--- src/rtl/serial_accumulator_n.sv ---
// rtl/serial_accumulator_n.sv - debounced-button serial accumulator with wrap/saturate modes
// Each load press folds data_in into the sum; completion on stop press or sample limit.
module serial_accumulator_n #(
  parameter int DATA_W    = 8,
  parameter int SUM_W     = 8,
  parameter int MAX_COUNT = 16,
  parameter int DB_CYCLES = 1_000_000,
  parameter int CNT_W     = $clog2(MAX_COUNT + 1)
) (
  input  logic              clk,
  input  logic              reset,
  input  logic [DATA_W-1:0] data_in,
  input  logic [1:0]        mode,
  input  logic              load_btn,
  input  logic              stop_btn,
  output logic [SUM_W-1:0]  sum_out,
  output logic [CNT_W-1:0]  count_out,
  output logic              ready_led,
  output logic              done_led,
  output logic              overflow_led
);

  localparam int DB_CW = (DB_CYCLES < 2) ? 1 : $clog2(DB_CYCLES);
  localparam logic [DB_CW-1:0] DB_LAST = DB_CW'(DB_CYCLES - 1);
  localparam int BTN_LOAD = 0;
  localparam int BTN_STOP = 1;

  typedef enum logic {
    S_READY = 1'b0,
    S_DONE  = 1'b1
  } state_t;

  logic [1:0]       w_btn_raw;
  logic [1:0]       r_s1;
  logic [1:0]       r_s2;
  logic [1:0]       r_db_level;
  logic [1:0]       r_db_prev;
  logic [DB_CW-1:0] r_db_cnt [2];
  logic [1:0]       w_pulse;
  logic             w_load_p;
  logic             w_stop_p;

  assign w_btn_raw = {stop_btn, load_btn};

  // Both button paths share one process: sync, debounce, then edge-detect.
  always_ff @(posedge clk or posedge reset) begin
    if (reset) begin
      r_s1       <= '0;
      r_s2       <= '0;
      r_db_level <= '0;
      r_db_prev  <= '0;
      r_db_cnt[0] <= '0;
      r_db_cnt[1] <= '0;
    end else begin
      r_s1      <= w_btn_raw;
      r_s2      <= r_s1;
      r_db_prev <= r_db_level;
      for (int i = 0; i < 2; i++) begin
        if (r_s2[i] != r_db_level[i]) begin
          if (r_db_cnt[i] == DB_LAST) begin
            r_db_level[i] <= ~r_db_level[i];
            r_db_cnt[i]   <= '0;
          end else begin
            r_db_cnt[i] <= r_db_cnt[i] + DB_CW'(1);
          end
        end else begin
          r_db_cnt[i] <= '0;
        end
      end
    end
  end

  assign w_pulse  = r_db_level & ~r_db_prev;
  assign w_load_p = w_pulse[BTN_LOAD];
  assign w_stop_p = w_pulse[BTN_STOP];

  state_t           r_state;
  state_t           w_state_nxt;
  logic [SUM_W-1:0] r_sum;
  logic [SUM_W-1:0] w_sum_nxt;
  logic [CNT_W-1:0] r_count;
  logic [CNT_W-1:0] w_count_nxt;
  logic [CNT_W-1:0] w_count_inc;
  logic             r_ovf;
  logic             w_ovf_nxt;

  logic [SUM_W-1:0] w_data_ext;
  logic [SUM_W:0]   w_add;
  logic [SUM_W:0]   w_sub;
  logic [SUM_W-1:0] w_op_sum;
  logic             w_op_ovf;

  assign w_data_ext  = SUM_W'(data_in);
  assign w_add       = {1'b0, r_sum} + {1'b0, w_data_ext};
  assign w_sub       = {1'b0, r_sum} - {1'b0, w_data_ext};
  assign w_count_inc = r_count + CNT_W'(1);

  // Bit SUM_W of the widened result is the carry (add) or borrow (subtract).
  always_comb begin
    w_op_sum = w_add[SUM_W-1:0];
    w_op_ovf = w_add[SUM_W];
    case (mode)
      2'b01: begin
        if (w_add[SUM_W]) begin
          w_op_sum = '1;
          w_op_ovf = 1'b1;
        end
      end
      2'b10: begin
        w_op_sum = w_sub[SUM_W-1:0];
        w_op_ovf = w_sub[SUM_W];
        if (w_sub[SUM_W]) begin
          w_op_sum = '0;
        end
      end
      default: begin
        w_op_sum = w_add[SUM_W-1:0];
        w_op_ovf = w_add[SUM_W];
      end
    endcase
  end

  always_comb begin
    w_state_nxt = r_state;
    w_sum_nxt   = r_sum;
    w_count_nxt = r_count;
    w_ovf_nxt   = r_ovf;
    case (r_state)
      S_READY: begin
        if (w_load_p) begin
          w_sum_nxt   = w_op_sum;
          w_count_nxt = w_count_inc;
          w_ovf_nxt   = r_ovf | w_op_ovf;
          if (w_stop_p || (w_count_inc == CNT_W'(MAX_COUNT))) begin
            w_state_nxt = S_DONE;
          end
        end else if (w_stop_p) begin
          w_state_nxt = S_DONE;
        end
      end
      S_DONE: begin
        // The restart press only clears; it is not accumulated.
        if (w_load_p) begin
          w_sum_nxt   = '0;
          w_count_nxt = '0;
          w_ovf_nxt   = 1'b0;
          w_state_nxt = S_READY;
        end
      end
      default: begin
        w_state_nxt = S_READY;
      end
    endcase
  end

  always_ff @(posedge clk or posedge reset) begin
    if (reset) begin
      r_state <= S_READY;
      r_sum   <= '0;
      r_count <= '0;
      r_ovf   <= 1'b0;
    end else begin
      r_state <= w_state_nxt;
      r_sum   <= w_sum_nxt;
      r_count <= w_count_nxt;
      r_ovf   <= w_ovf_nxt;
    end
  end

  assign sum_out      = r_sum;
  assign count_out    = r_count;
  assign overflow_led = r_ovf;
  assign ready_led    = (r_state == S_READY);
  assign done_led     = (r_state == S_DONE);

endmodule

--- config.mk ---
export PLATFORM = asap7
export DESIGN_NAME = serial_accumulator_n
export DESIGN_NICKNAME = d
export VERILOG_FILES = /design/src/rtl/serial_accumulator_n.sv
export SDC_FILE = /design/constraint.sdc
export NUM_CORES = 1
export LEC_CHECK = 0
export BUFFER_PORTS_ARGS = -buffer_cell BUFx2_ASAP7_75t_R
export CAP_MARGIN = 20
export CELL_PAD_IN_SITES_DETAIL_PLACEMENT = 1
export CELL_PAD_IN_SITES_GLOBAL_PLACEMENT = 2
export CORE_ASPECT_RATIO = 1.1
export CORE_MARGIN = 0.5
export CORE_UTILIZATION = 27
export CORNER = TC
export CTS_CLUSTER_DIAMETER = 50
export CTS_CLUSTER_SIZE = 14
export DETAILED_ROUTE_END_ITERATION = 7
export PLACE_DENSITY_LB_ADDON = 0.1
export SYNTH_ARGS = -nofsm -noshare
export SYNTH_HDL_FRONTEND = slang
export SYNTH_SLANG_ARGS = --single-unit
--- constraint.sdc ---
# times in ps, capacitances in fF
create_clock -name clk -period 550 [get_ports clk]
set_input_delay 110 -clock clk [delete_from_list [all_inputs] [get_ports clk]]
set_output_delay 110 -clock clk [all_outputs]
set_load 3 [all_outputs]
# After elaboration in Yosys (flattened, before gate mapping)
# Cells that the tools add are included.
# Widths: inputs -> output; s select.
# classes
eq_ne	9
n_reduce_logical	4
bitwise	6
n_addsub	5
muxes	23
# op_table
cell	count
$mux 20	4
$add 20x1->20 const B	2
$eq 20x20->1 const B	2
$mux 8	4
$pmux 8 s2	2
$mux 5	2
$pmux 5 s2	1
$add 8x8->9	1
$sub 8x8->9	1
$mux 1	7
$pmux 1 s2	3
$reduce_and 2->1	3
$add 5x1->5 const B	1
$eq 5x5->1 const B	1
$not 1->1	3
$and 2x2->2	1
$eq 2x1->1 const B	1
$eq 2x2->1 const B	1
$ne 1x1->1	2
$ne 2x1->1 const B	1
$ne 2x2->1 const B	1
$not 2->2	1
$logic_or 1x1->1	1
$or 1x1->1	1
# totals
word_cells	58
in_bits	14
out_inout_bits	16
reg_bits	63

# Depth between registers and ports, before layout
# Gate-level depths: netlist of the first run.
# logic_depth
word_depth	6
depth_mapped	11
ltp_nobuf	11

# Worst setup path before layout of the first run
# OpenSTA, ideal clock, no wires.
# synth_timing
path_kind	reg-to-reg
startpoint	register r_db_cnt[20] (netlist bit)
endpoint	register r_db_cnt[39] (netlist bit)
setup_ps	19.8
arrival_ps	382.6
setup_slack_ps	147.6
synth_period_minus_slack_ps	402.4
required_time_ps	530.2
path_buffers	1
stages_incl_launch_ff	9
path_cell_list	DFFASRHQNx1 > OR5x1 > OR5x1 > BUFx3 > OR4x1 > OR3x1 > OR3x1 > OAI21x1 > AND3x2
# synth_via
elab_chain_len	3
elab_cells_between_ends	4
classes_between	1 x add/sub; 1 x eq/ne; 2 x mux
# synth_lines
item	line_no	text
start, declared	38	logic [DB_CW-1:0] r_db_cnt [2];
start signal, assigned by index	64	r_db_cnt[i] <= r_db_cnt[i] + DB_CW'(1);
$add 20x1->20 / $eq 20x20->1 (equally long branches)	64, 60	
$mux 20 *	60	if (r_db_cnt[i] == DB_LAST) begin
$mux 20 *	59	if (r_s2[i] != r_db_level[i]) begin
# Every way passes the cells marked *; elsewhere a longest branch is shown, timed or not.
# A chain may end at the register's enable or synchronous reset.

# Worst setup path in the final report of the first run
# layout_timing
startpoint	register r_db_cnt[0] (netlist bit)
endpoint	register r_db_cnt[19] (netlist bit)
# Same word-level chain as after synthesis.

==> impl_metrics.sql, run 1 <==
INSERT INTO impl_metrics (metric_group, metric, value, unit) VALUES
('outcome', 'status', 'completed', ''),
('global_routing', 'grt-ovfl-total', '0', ''),
('finish', 'multi_input_area', '28.45', 'um2'),
('sta', 'timing.fmax', '2.322', 'GHz'),
('global_routing', 'grt_pass1_vias', '3547', ''),
('power', 'vdd_ir_drop_max', '1.057', 'mV'),
('worst_setup_path', 'crit_buf_inv', '0', ''),
('clock_network', 'clock_tree.buffer_depth', '2', ''),
('worst_setup_path', 'critical_path_launch_point_type', 'register', ''),
('worst_setup_path', 'critical-path-slowest-cell', 'DFFASRHQNx1_ASAP7_75t_R', ''),
('clock_network', 'clkSlewWorstSetupHoldPaths', '22', 'ps'),
('finish', 'fraction_of_final_layout_cells_sized_beyond_drive_strength_1', '0.3175', ''),
('finish', 'layout.nets', '476', ''),
('sta', 'unrepaired_setup_endpoints_after_global_routing', 'false', ''),
('power', 'p_per_area', '3478', 'mW/mm2'),
('global_routing', 'grt_pass1_wl', '1.770', 'mm'),
('placed_design', 'preCtsSetupSlack', '113.9', 'ps'),
('route', 'routed_wl', '1.099', 'mm'),
('die', 'design.portCount', '30', ''),
('sta', 'timing.setup.tns', '0', 'ps'),
('worst_setup_path', 'worst-path-stages', '7', ''),
('sta', 'period_share', '0.7830', ''),
('worst_setup_path', 'endpoint_kind', 'register', ''),
('route', 'drt-initial-drc-count', '82', ''),
('placed_design', 'post-dp-hpwl', '791.6', 'um'),
('yosys', 'synth.distinct_cells', '35', ''),
('yosys', 'synth_warn', '1', ''),
('worst_setup_path', 'timing.reg2reg.setup_slack', '119', 'ps'),
('die', 'die_width', '14.54', 'um'),
('global_routing', 'grt_usage', '0.06161', ''),
('sta', 'hold_ws', '47.00', 'ps'),
('route', 'drc_violations_left', '0', ''),
('clock_network', 'htree_levels', '3', ''),
('sta', 'final-max-slew-violation-count', '0', ''),
('die', 'rows', '54', ''),
('worst_setup_path', 'rr_startpoint', 'r_db_cnt[0]$_DFF_PP0_', ''),
('global_routing', 'grt_max_degree', '38', ''),
('clock_network', 'post_cts.repair.setup_buffers', '0', ''),
('sta', 'hold_violations', '0', ''),
('worst_setup_path', 'crit_start', 'r_db_cnt[0]$_DFF_PP0_', ''),
('die', 'die_area', '230.9', 'um2'),
('route', 'routed_vias', '3619', ''),
('clock_network', 'cts-hold-fix-buffers', '0', ''),
('worst_setup_path', 'setup.worst_path.end', 'r_db_cnt[19]$_DFF_PP0_', ''),
('route', 'detail-route-antenna-nets', '0', ''),
('clock_network', 'ctsResizeCount', '0', ''),
('finish', 'area.sequential', '23.88', 'um2'),
('clock_network', 'clkLatencyLatePin', '63', 'ps'),
('worst_setup_path', 'path_cells', 'OR5x1 > OR5x1 > OR4x1 > OR4x1 > OR3x1 > XOR2x2 > AND2x2', ''),
('flow_run', 'cap_violations', '0', ''),
('worst_setup_path', 'timing.critical_path.fanout_max', '5', ''),
('yosys', 'postSynthCellCount', '365', ''),
('placed_design', 'place.gp.congestion', '0.5313', ''),
('sta', 'timing.final.ws_setup', '119.3', 'ps'),
('clock_network', 'cts_inserted_buffers', '9', ''),
('sta', 'fin_skew', '4.338', 'ps'),
('route', 'drt_pass1_iterations', '4', ''),
('worst_setup_path', 'r2r_cells', '7', ''),
('finish', 'final.fill_count', '1084', ''),
('route', 'post_drt_via_cell_ratio', '6.338', ''),
('worst_setup_path', 'r2r-end', 'r_db_cnt[19]$_DFF_PP0_', ''),
('clock_network', 'tritoncts', 'built', ''),
('sta', 'tightest_slew', '177.4', 'ps'),
('finish', 'antenna_cells', '0', ''),
('worst_setup_path', 'crit_path_max_incr_delay', '79', 'ps'),
('die', 'core-area', '196.0', 'um2'),
('yosys', 'ys_ff_latch', '63', ''),
('yosys', 'synth.avg_cell_area', '0.1491', 'um2'),
('finish', 'layout-area-overhead-vs-synth', '16.80', '%'),
('sta', 'timing.slew.headroom', '0.4458', ''),
('worst_setup_path', 'critPathArrivalTime', '476', 'ps');
-- worst min-delay path by stage --
stage,startpoint,to,slack (ps)
2_1_floorplan,r_s1[0]$_DFF_PP0_,r_s2[0]$_DFF_PP0_,47
3_3_place_gp,r_s1[1]$_DFF_PP0_,r_s2[1]$_DFF_PP0_,47
3_5_place_dp,r_s1[1]$_DFF_PP0_,r_s2[1]$_DFF_PP0_,48
4_1_cts,load_btn,r_s1[0]$_DFF_PP0_,43
5_1_grt,load_btn,r_s1[0]$_DFF_PP0_,41
6_report,r_s1[1]$_DFF_PP0_,r_s2[1]$_DFF_PP0_,47
-- cell families (layout without fill, tap and decap cells) --
logic type,after synthesis,count (layout),share of synthesized area
compound gates,64,64,0.1519
flops,63,63,0.4389
xor+xnor,29,29,0.08548
simple gates,158,158,0.2610
other cells,1,63,0.0008039
buf+inv,41,77,0.03751
fa+ha+maj,9,9,0.02438
-- sequential cells by signal (all words and copies together) (netlist names) --
name,flops
r_db_cnt,40
sum_out,8
count_out,5
r_db_level,2
r_db_prev,2
r_s1,2
r_s2,2
done_led,1
overflow_led,1
-- worst reg2reg max path: stages, from the launching register on --
cell,delay [ps]
DFFASRHQNx1_ASAP7_75t_R,79
OR5x1_ASAP7_75t_R,64
OR5x1_ASAP7_75t_R,64
OR4x1_ASAP7_75t_R,57
OR4x1_ASAP7_75t_R,56
OR3x1_ASAP7_75t_R,39
XOR2x2_ASAP7_75t_R,36
AND2x2_ASAP7_75t_R,19
-- report_power, final --
part / leakage, nW / internal [mW] / switching [mW]
clock: 2.11 / 0.0521 / 0.0498
combinational: 31.8 / 0.0162 / 0.0196
sequential: 9.37 / 0.0813 / 0.00194
total: 43.3 / 0.150 / 0.0713
-- metal layers --
metal	global-route usage	up-vias	part of all wire	wire, um
M3	0.1206	89	0.49	536
M1	-	1390	-	-
M5	0.02147	0	0.022	24
M6	0	0	0	0
M7	0	-	0	0
M2	0.1439	2112	0.45	490
M4	0.01531	28	0.044	48
-- cells in the mapped netlist --
master,instances,area (um2)
AO221x1_ASAP7_75t_R,5,0.7290
NAND2x1_ASAP7_75t_R,35,3.062
AO222x2_ASAP7_75t_R,1,0.1750
XOR2x2_ASAP7_75t_R,12,1.925
MAJx2_ASAP7_75t_R,7,0.9185
AOI221x1_ASAP7_75t_R,1,0.2041
OA211x2_ASAP7_75t_R,10,1.166
AOI21x1_ASAP7_75t_R,6,0.6998
AND3x1_ASAP7_75t_R,37,3.237
AO31x2_ASAP7_75t_R,2,0.4666
BUFx3_ASAP7_75t_R,1,0.08748
AND4x1_ASAP7_75t_R,2,0.2041
AO32x1_ASAP7_75t_R,4,0.4666
XNOR2x2_ASAP7_75t_R,17,2.726
OA21x2_ASAP7_75t_R,3,0.3062
AO211x2_ASAP7_75t_R,1,0.2333
AO21x1_ASAP7_75t_R,8,0.6998
AO22x1_ASAP7_75t_R,4,0.5249
INVx1_ASAP7_75t_R,33,1.443
OR2x2_ASAP7_75t_R,23,2.012
TIEHIx1_ASAP7_75t_R,1,0.04374
OR5x1_ASAP7_75t_R,5,0.5832
NOR3x1_ASAP7_75t_R,1,0.1604
FAx1_ASAP7_75t_R,2,0.4082
BUFx2_ASAP7_75t_R,7,0.5103
OAI21x1_ASAP7_75t_R,12,1.400
OR4x1_ASAP7_75t_R,4,0.4082
OAI22x1_ASAP7_75t_R,5,0.7290
NOR2x1_ASAP7_75t_R,4,0.3499
DFFASRHQNx1_ASAP7_75t_R,63,23.88
AND3x2_ASAP7_75t_R,1,0.1021
AND5x1_ASAP7_75t_R,2,0.2333
OR3x1_ASAP7_75t_R,21,1.837
OA221x2_ASAP7_75t_R,2,0.4666
AND2x2_ASAP7_75t_R,23,2.012
-- through the flow --
stage | instances | area [um2]
after global placement | 557 | 61.89
after detailed placement | 557 | 61.89
after CTS | 571 | 63.55
after floorplan | 427 | 57.12
final | 571 | 63.55
after global routing | 571 | 63.55
-- layout by cell type, fill, tap and decap left out, types with 17 or more instances in the layout --
| master | n |
|---|---|
| TIEHIx1_ASAP7_75t_R | 63 |
| XNOR2x2_ASAP7_75t_R | 17 |
| NAND2x1_ASAP7_75t_R | 35 |
| BUFx2_ASAP7_75t_R | 29 |
| OR3x1_ASAP7_75t_R | 21 |
| AND2x2_ASAP7_75t_R | 23 |
| OR2x2_ASAP7_75t_R | 23 |
| INVx1_ASAP7_75t_R | 32 |
| DFFASRHQNx1_ASAP7_75t_R | 63 |
| AND3x1_ASAP7_75t_R | 37 |
-- layout make-up --
cell class / instances / area share
clock buffer: 12 / 0.02363
clock inverter: 2 / 0.002524
inverter: 33 / 0.02294
multi-input combinational: 260 / 0.4476
sequential: 63 / 0.3758
tap: 108 / 0.04955
tie: 63 / 0.04336
timing repair buffer: 30 / 0.03464
(Power assumes the default switching activity.)
==> run 2: changes to the inputs <==
==> constraint.sdc (replaced) <==
# times in ps, capacitances in fF
create_clock -name clk -period 350 [get_ports clk]
set_input_delay 70 -clock clk [delete_from_list [all_inputs] [get_ports clk]]
set_output_delay 70 -clock clk [all_outputs]
set_load 3 [all_outputs]
==> run 2 against run 1 <==
  * The run now ends with negative setup slack unresolved
  * Via count increased by 6.0%
  * Final area is 6.7% higher
  * Wire length grew 2.2%
  * Flip-flop and latch count is the same
  * Setup slack worse by 130 ps
  * First-iteration DRC count shrank 22%
==> impl_metrics.sql, run 2 (same netlist as run 1, synthesis figures left out) <==
INSERT INTO impl_metrics (metric_group, metric, value, unit) VALUES
('worst_setup_path', 'critPathArrivalTime', '403', 'ps'),
('finish', 'layout.nets', '521', ''),
('sta', 'post-route-min-period', '357.8', 'ps'),
('flow_run', 'cap_violations', '0', ''),
('route', 'wl_m4', '50', 'um'),
('placed_design', 'post-dp-hpwl', '822.1', 'um'),
('sta', 'fin_skew', '4.127', 'ps'),
('placed_design', 'place.gp.congestion', '0.5357', ''),
('die', 'initial_utilization', '0.2776', ''),
('route', 'drt_pass1_iterations', '4', ''),
('global_routing', 'grt_max_degree', '64', ''),
('finish', 'largest_register_ffs', '40', ''),
('power', 'power.total', '355.9', 'uW'),
('global_routing', 'grt_pass1_vias', '3762', ''),
('clock_network', 'root_buffer', 'BUFx4_ASAP7_75t_R', ''),
('worst_setup_path', 'timing.reg2reg.setup_slack', '-8', 'ps'),
('sta', 'tightest_slew', '102.1', 'ps'),
('sta', 'unrepaired_setup_endpoints_after_global_routing', 'true', ''),
('global_routing', 'grt_pass1_wl', '1.841', 'mm'),
('worst_setup_path', 'crit_buf_inv', '0', ''),
('finish', 'antenna_cells', '0', ''),
('clock_network', 'cts_inserted_buffers', '9', ''),
('clock_network', 'htree_levels', '3', ''),
('route', 'drc_violations_left', '0', ''),
('hold_path', 'hold_path.class', 'in -> reg', ''),
('route', 'route.m3.wl', '581', 'um'),
('sta', 'timing.final.ws_setup', '-7.838', 'ps'),
('sta', 'period_share', '1.022', ''),
('finish', 'final_area', '67.80', 'um2'),
('placed_design', 'preCtsSetupSlack', '-32.21', 'ps'),
('outcome', 'failing_checks', 'negative setup slack', ''),
('route', 'detail_route.wirelength.m2', '461', 'um'),
('worst_setup_path', 'worst-path-stages', '7', ''),
('worst_setup_path', 'critical_path_launch_point_type', 'register', ''),
('sta', 'timing.fmax', '2.795', 'GHz'),
('die', 'core-area', '196.0', 'um2'),
('route', 'detail-route-antenna-nets', '0', ''),
('worst_setup_path', 'worst_path_dominant_cell_family', 'simple AND/OR/NAND/NOR gates', ''),
('finish', 'largest_register', 'r_db_cnt', ''),
('die', 'rows', '54', ''),
('worst_setup_path', 'r2r-end', 'r_db_cnt[19]$_DFF_PP0_', ''),
('route', 'routed_vias', '3835', ''),
('power', 'vdd_ir_drop_max', '1.491', 'mV'),
('placed_design', 'area_post_placement', '65.51', 'um2'),
('clock_network', 'clkSlewWorstSetupHoldPaths', '22', 'ps'),
('power', 'p_per_area', '5249', 'mW/mm2'),
('hold_path', 'hold_end', 'r_s1[0]$_DFF_PP0_', ''),
('worst_setup_path', 'critPathKind', 'reg -> reg', ''),
('worst_setup_path', 'endpoint_kind', 'register', ''),
('hold_path', 'min_delay_path_depth', '1', ''),
('finish', 'mostFrequentLayoutCells', '63 x DFFASRHQNx1_ASAP7_75t_R, 63 x TIEHIx1_ASAP7_75t_R, 44 x BUFx3_ASAP7_75t_R, 37 x AND3x1_ASAP7_75t_R, 35 x NAND2x1_ASAP7_75t_R', ''),
('worst_setup_path', 'crit_path_max_incr_delay', '63', 'ps'),
('finish', 'final.fill_count', '1132', ''),
('worst_setup_path', 'timing.critical_path.fanout_max', '2', ''),
('die', 'die_height', '15.89', 'um'),
('global_routing', 'grt-ovfl-total', '0', ''),
('worst_setup_path', 'r2r_cells', '7', ''),
('placed_design', 'placement.io_buffers', '29', ''),
('worst_setup_path', 'rr_startpoint', 'r_db_cnt[3]$_DFF_PP0_', ''),
('global_routing', 'grt_usage', '0.06281', ''),
('route', 'routed_wl', '1.123', 'mm'),
('die', 'die_area', '230.9', 'um2'),
('die', 'design.portCount', '30', ''),
('sta', 'hold_violations', '0', ''),
('clock_network', 'tritoncts', 'built', ''),
('power', 'power.static_leakage', '52.16', 'nW'),
('sta', 'setup_viol_count_final', '5', ''),
('finish', 'fraction_of_final_layout_cells_sized_beyond_drive_strength_1', '0.3843', ''),
('finish', 'layout-area-overhead-vs-synth', '24.60', '%'),
('worst_setup_path', 'path_cells', 'OR5x1 > OR5x1 > OR4x1 > OR4x1 > OR3x1 > XOR2x2 > AND2x2', ''),
('outcome', 'status', 'complete, but fails checks', ''),
('clock_network', 'clock_tree.buffer_depth', '2', ''),
('route', 'routed_wire_length_per_instance', '1.817', 'um'),
('clock_network', 'clock_sink_count', '63', ''),
('worst_setup_path', 'critical-path-slowest-cell', 'DFFASRHQNx1_ASAP7_75t_R', ''),
('route', 'post_drt_via_cell_ratio', '6.206', ''),
('worst_setup_path', 'cp.required', '395', 'ps'),
('clock_network', 'clkLatencyLatePin', '63', 'ps'),
('route', 'drt-initial-drc-count', '64', ''),
('die', 'die_width', '14.54', 'um'),
('hold_path', 'worst_hold_startpoint', 'load_btn', ''),
('sta', 'final-max-slew-violation-count', '0', ''),
('sta', 'timing.slew.headroom', '0.6810', '');
run 2: area by class of cell:
cell class,count,area [um2],area share
repair buffers,75,6.255,0.09226
tie cells,63,2.756,0.04065
clock buffers,14,1.618,0.02387
flip-flops and latches,63,23.88,0.3523
well taps,108,3.149,0.04645
clock inverters,2,0.1458,0.002151
inverters,33,1.473,0.02172
multi-input cells,260,28.52,0.4206
run 2: worst max path at each step:
stage / end / startpoint / slack [ps]
6_report: r_db_cnt[19]$_DFF_PP0_ / r_db_cnt[3]$_DFF_PP0_ / -8
5_1_grt: r_db_cnt[19]$_DFF_PP0_ / r_db_cnt[3]$_DFF_PP0_ / -18
4_1_cts: sum_out[7]$_DFFE_PP0P_ / sum_out[0]$_DFFE_PP0P_ / -12
3_5_place_dp: sum_out[1]$_DFFE_PP0P_ / data_in[0] / -32
3_3_place_gp: sum_out[7]$_DFFE_PP0P_ / data_in[0] / -30
2_1_floorplan: r_db_cnt[39]$_DFF_PP0_ / r_db_cnt[20]$_DFF_PP0_ / -52
run 2: stage by stage:
stage	utilization	hold WS, ps	instances	setup TNS (ps)
after floorplan	-	46.63	427	-251.9
after global placement	0.3342	47.30	597	-197.5
after detailed placement	0.3342	47.23	597	-210.5
after CTS	0.3437	3.454	614	-56.70
after global routing	0.3458	1.134	618	-101.2
final	0.3458	6.184	618	-16.88
run 2: report_power, final:
part	internal, mW	switching (mW)
sequential	0.128	0.00168
combinational	0.0295	0.0330
clock	0.0847	0.0792
total	0.242	0.114
run 2: timing repair:
item	in CTS	in global routing
resized for setup	1	2
setup endpoints to repair	12	14
setup buffers	1	4
pin swaps	18	15
hold endpoints to repair	0	0
hold buffers	0	0
run 2: per-layer routing:
metal / vias to the layer above / track usage / share of wire
M7: - / 0 / 0
M6: 0 / 0 / 0
M5: 0 / 0.02256 / 0.027
M4: 32 / 0.01497 / 0.045
M3: 103 / 0.1302 / 0.52
M2: 2218 / 0.1380 / 0.41
M1: 1482 / - / -
==> run 3: changes to the inputs <==
--- a/config.mk
+++ b/config.mk
@@ -10,11 +10,11 @@
 export CELL_PAD_IN_SITES_DETAIL_PLACEMENT = 1
 export CELL_PAD_IN_SITES_GLOBAL_PLACEMENT = 2
 export CORE_ASPECT_RATIO = 1.1
-export CORE_MARGIN = 0.5
+export CORE_MARGIN = 1.2
 export CORE_UTILIZATION = 27
 export CORNER = TC
 export CTS_CLUSTER_DIAMETER = 50
-export CTS_CLUSTER_SIZE = 14
+export CTS_CLUSTER_SIZE = 20
 export DETAILED_ROUTE_END_ITERATION = 7
 export PLACE_DENSITY_LB_ADDON = 0.1
 export SYNTH_ARGS = -nofsm -noshare
==> run 3 against run 2 <==
  * Largest power group unchanged
  * Via count grew 0.13%
  * Final area fell by 0.77%
  * The flow still finishes with violations (negative setup slack)
  * Critical path type unchanged
  * Critical path depth stayed put
==> impl_metrics.sql, run 3 (same netlist as run 1, synthesis figures left out) <==
INSERT INTO impl_metrics (metric_group, metric, value, unit) VALUES
('power', 'power.static_leakage', '51.04', 'nW'),
('sta', 'timing.final.ws_setup', '-8.233', 'ps'),
('route', 'post_drt_via_cell_ratio', '6.264', ''),
('worst_setup_path', 'timing.reg2reg.setup_slack', '-8', 'ps'),
('global_routing', 'm2_global_route_usage', '0.1245', ''),
('power', 'p_per_area', '5119', 'mW/mm2'),
('die', 'core-area', '196.0', 'um2'),
('worst_setup_path', 'crit_path_max_incr_delay', '70', 'ps'),
('sta', 'final-max-slew-violation-count', '0', ''),
('global_routing', 'm4_usage', '0.01421', ''),
('sta', 'setup_viol_count_final', '8', ''),
('global_routing', 'grt_pass1_wl', '1.890', 'mm'),
('sta', 'timing.setup.tns', '-30.77', 'ps'),
('route', 'routed_wire_length_per_instance', '1.897', 'um'),
('worst_setup_path', 'critPathArrivalTime', '403', 'ps'),
('route', 'detail-route-antenna-nets', '0', ''),
('flow_run', 'cap_violations', '0', ''),
('outcome', 'failing_checks', 'negative setup slack', ''),
('sta', 'fin_skew', '4.474', 'ps'),
('sta', 'hold_ws', '6.914', 'ps'),
('clock_network', 'root_buffer', 'BUFx4_ASAP7_75t_R', ''),
('worst_setup_path', 'critPathKind', 'reg -> reg', ''),
('sta', 'period_share', '1.024', ''),
('worst_setup_path', 'worst_path_dominant_cell_family', 'simple AND/OR/NAND/NOR gates', ''),
('global_routing', 'grt_max_degree', '37', ''),
('sta', 'post-route-min-period', '358.2', 'ps'),
('global_routing', 'globalRoutem3Util', '0.1066', ''),
('hold_path', 'hold_path.class', 'in -> reg', ''),
('clock_network', 'htree_levels', '3', ''),
('die', 'die_height', '17.29', 'um'),
('worst_setup_path', 'path_cells', 'OR5x1 > OR5x1 > OR4x1 > OR3x1 > OR3x1 > OAI21x1 > AND3x2', ''),
('power', 'vdd_ir_drop_max', '1.259', 'mV'),
('route', 'drt_pass1_iterations', '2', ''),
('global_routing', 'grt-ovfl-total', '0', ''),
('route', 'routed_vias', '3840', ''),
('worst_setup_path', 'critical_path_launch_point_type', 'register', ''),
('route', 'drc_violations_left', '0', ''),
('sta', 'hold_violations', '0', ''),
('clock_network', 'clkLatencyLatePin', '62', 'ps'),
('power', 'power.total', '344.3', 'uW'),
('placed_design', 'preCtsSetupSlack', '-32.12', 'ps'),
('global_routing', 'grt_busiest_layer', 'M2', ''),
('clock_network', 'tritoncts', 'built', ''),
('sta', 'tightest_slew', '128.5', 'ps'),
('finish', 'largest_register_ffs', '40', ''),
('global_routing', 'grt_pass1_vias', '3752', ''),
('finish', 'final_area', '67.27', 'um2'),
('die', 'initial_utilization', '0.2776', ''),
('finish', 'fraction_of_final_layout_cells_sized_beyond_drive_strength_1', '0.3782', ''),
('finish', 'layout.nets', '517', ''),
('die', 'die_width', '15.94', 'um'),
('clock_network', 'clock_sink_count', '63', ''),
('worst_setup_path', 'crit_buf_inv', '0', ''),
('sta', 'timing.slew.headroom', '0.5984', ''),
('finish', 'antenna_cells', '0', ''),
('placed_design', 'placement.io_buffers', '29', ''),
('clock_network', 'cts_inserted_buffers', '9', ''),
('worst_setup_path', 'timing.critical_path.fanout_max', '4', ''),
('die', 'design.portCount', '30', ''),
('sta', 'unrepaired_setup_endpoints_after_global_routing', 'true', ''),
('worst_setup_path', 'cp.required', '394', 'ps'),
('finish', 'largest_register', 'r_db_cnt', ''),
('placed_design', 'place.gp.congestion', '0.5390', ''),
('finish', 'layout-area-overhead-vs-synth', '23.63', '%'),
('clock_network', 'clock_tree.buffer_depth', '2', ''),
('finish', 'mostFrequentLayoutCells', '63 x DFFASRHQNx1_ASAP7_75t_R, 63 x TIEHIx1_ASAP7_75t_R, 41 x BUFx3_ASAP7_75t_R, 37 x AND3x1_ASAP7_75t_R, 35 x NAND2x1_ASAP7_75t_R', ''),
('worst_setup_path', 'endpoint_kind', 'register', ''),
('worst_setup_path', 'critical-path-slowest-cell', 'DFFASRHQNx1_ASAP7_75t_R', ''),
('route', 'drt-initial-drc-count', '125', ''),
('placed_design', 'post-dp-hpwl', '866.8', 'um'),
('route', 'routed_wl', '1.163', 'mm'),
('die', 'die_area', '275.5', 'um2'),
('outcome', 'status', 'complete, but fails checks', ''),
('placed_design', 'area_post_placement', '65.13', 'um2'),
('sta', 'timing.fmax', '2.791', 'GHz'),
('clock_network', 'clkSlewWorstSetupHoldPaths', '21', 'ps'),
('global_routing', 'grt_usage', '0.05345', ''),
('die', 'rows', '54', '');
run 3: cell count changes in the layout (fill, tap and decap cells not counted):
cell,previous run,this run
BUFx10_ASAP7_75t_R,1,2
BUFx2_ASAP7_75t_R,31,33
BUFx8_ASAP7_75t_R,2,1
INVx3_ASAP7_75t_R,2,0
BUFx3_ASAP7_75t_R,44,41
BUFx6f_ASAP7_75t_R,2,0
run 3: path summary, 6_finish.rpt:
kind / startpoint / end / depth (start not counted)
setup / recovery: r_db_cnt[23]$_DFF_PP0_ / r_db_cnt[39]$_DFF_PP0_ / 7
setup reg to reg: r_db_cnt[23]$_DFF_PP0_ / r_db_cnt[39]$_DFF_PP0_ / 7
min in group asynchronous: reset / r_db_cnt[21]$_DFF_PP0_ / 2
max in group asynchronous: reset / sum_out[5]$_DFFE_PP0P_ / 3
hold reg to reg: r_s1[1]$_DFF_PP0_ / r_s2[1]$_DFF_PP0_ / 1
hold / removal: load_btn / r_s1[0]$_DFF_PP0_ / 1
run 3: final cells by class:
class                           instances  area [um2]
Inverter                               33       1.473
Timing Repair Buffer                   71       5.905
Clock buffer                           15       1.589
Multi-Input combinational cell        260       28.52
Fill cell                            1125       128.8
Sequential cell                        63       23.88
Tie cell                               63       2.756
Tap cell                              108       3.149
run 3: through the flow:
step,std cells,utilization
after floorplan,427,-
after global placement,592,0.3322
after detailed placement,592,0.3322
after CTS,608,0.3408
after global routing,613,0.3432
final,613,0.3432
run 3: metal layers:
metal  vias up  wire, um
M6           0         0
M4          26        51
M1        1473         -
M3          98       579
M5           0        27
M2        2243       504
M7           -         0
run 3: report_power, final:
part           internal, mW  switching [mW]  total, mW
clock                0.0786          0.0737      0.152
sequential            0.128         0.00169      0.130
combinational        0.0294          0.0331     0.0625
run 3: repair_timing:
item / 4_1_cts / 5_1_grt
hold buffers: 0 / 0
endpoints found under the hold margin: 0 / 0
gates resized for setup: 1 / 1
endpoints found under the setup margin: 12 / 12
pin swaps: 17 / 7
setup buffers: 1 / 5
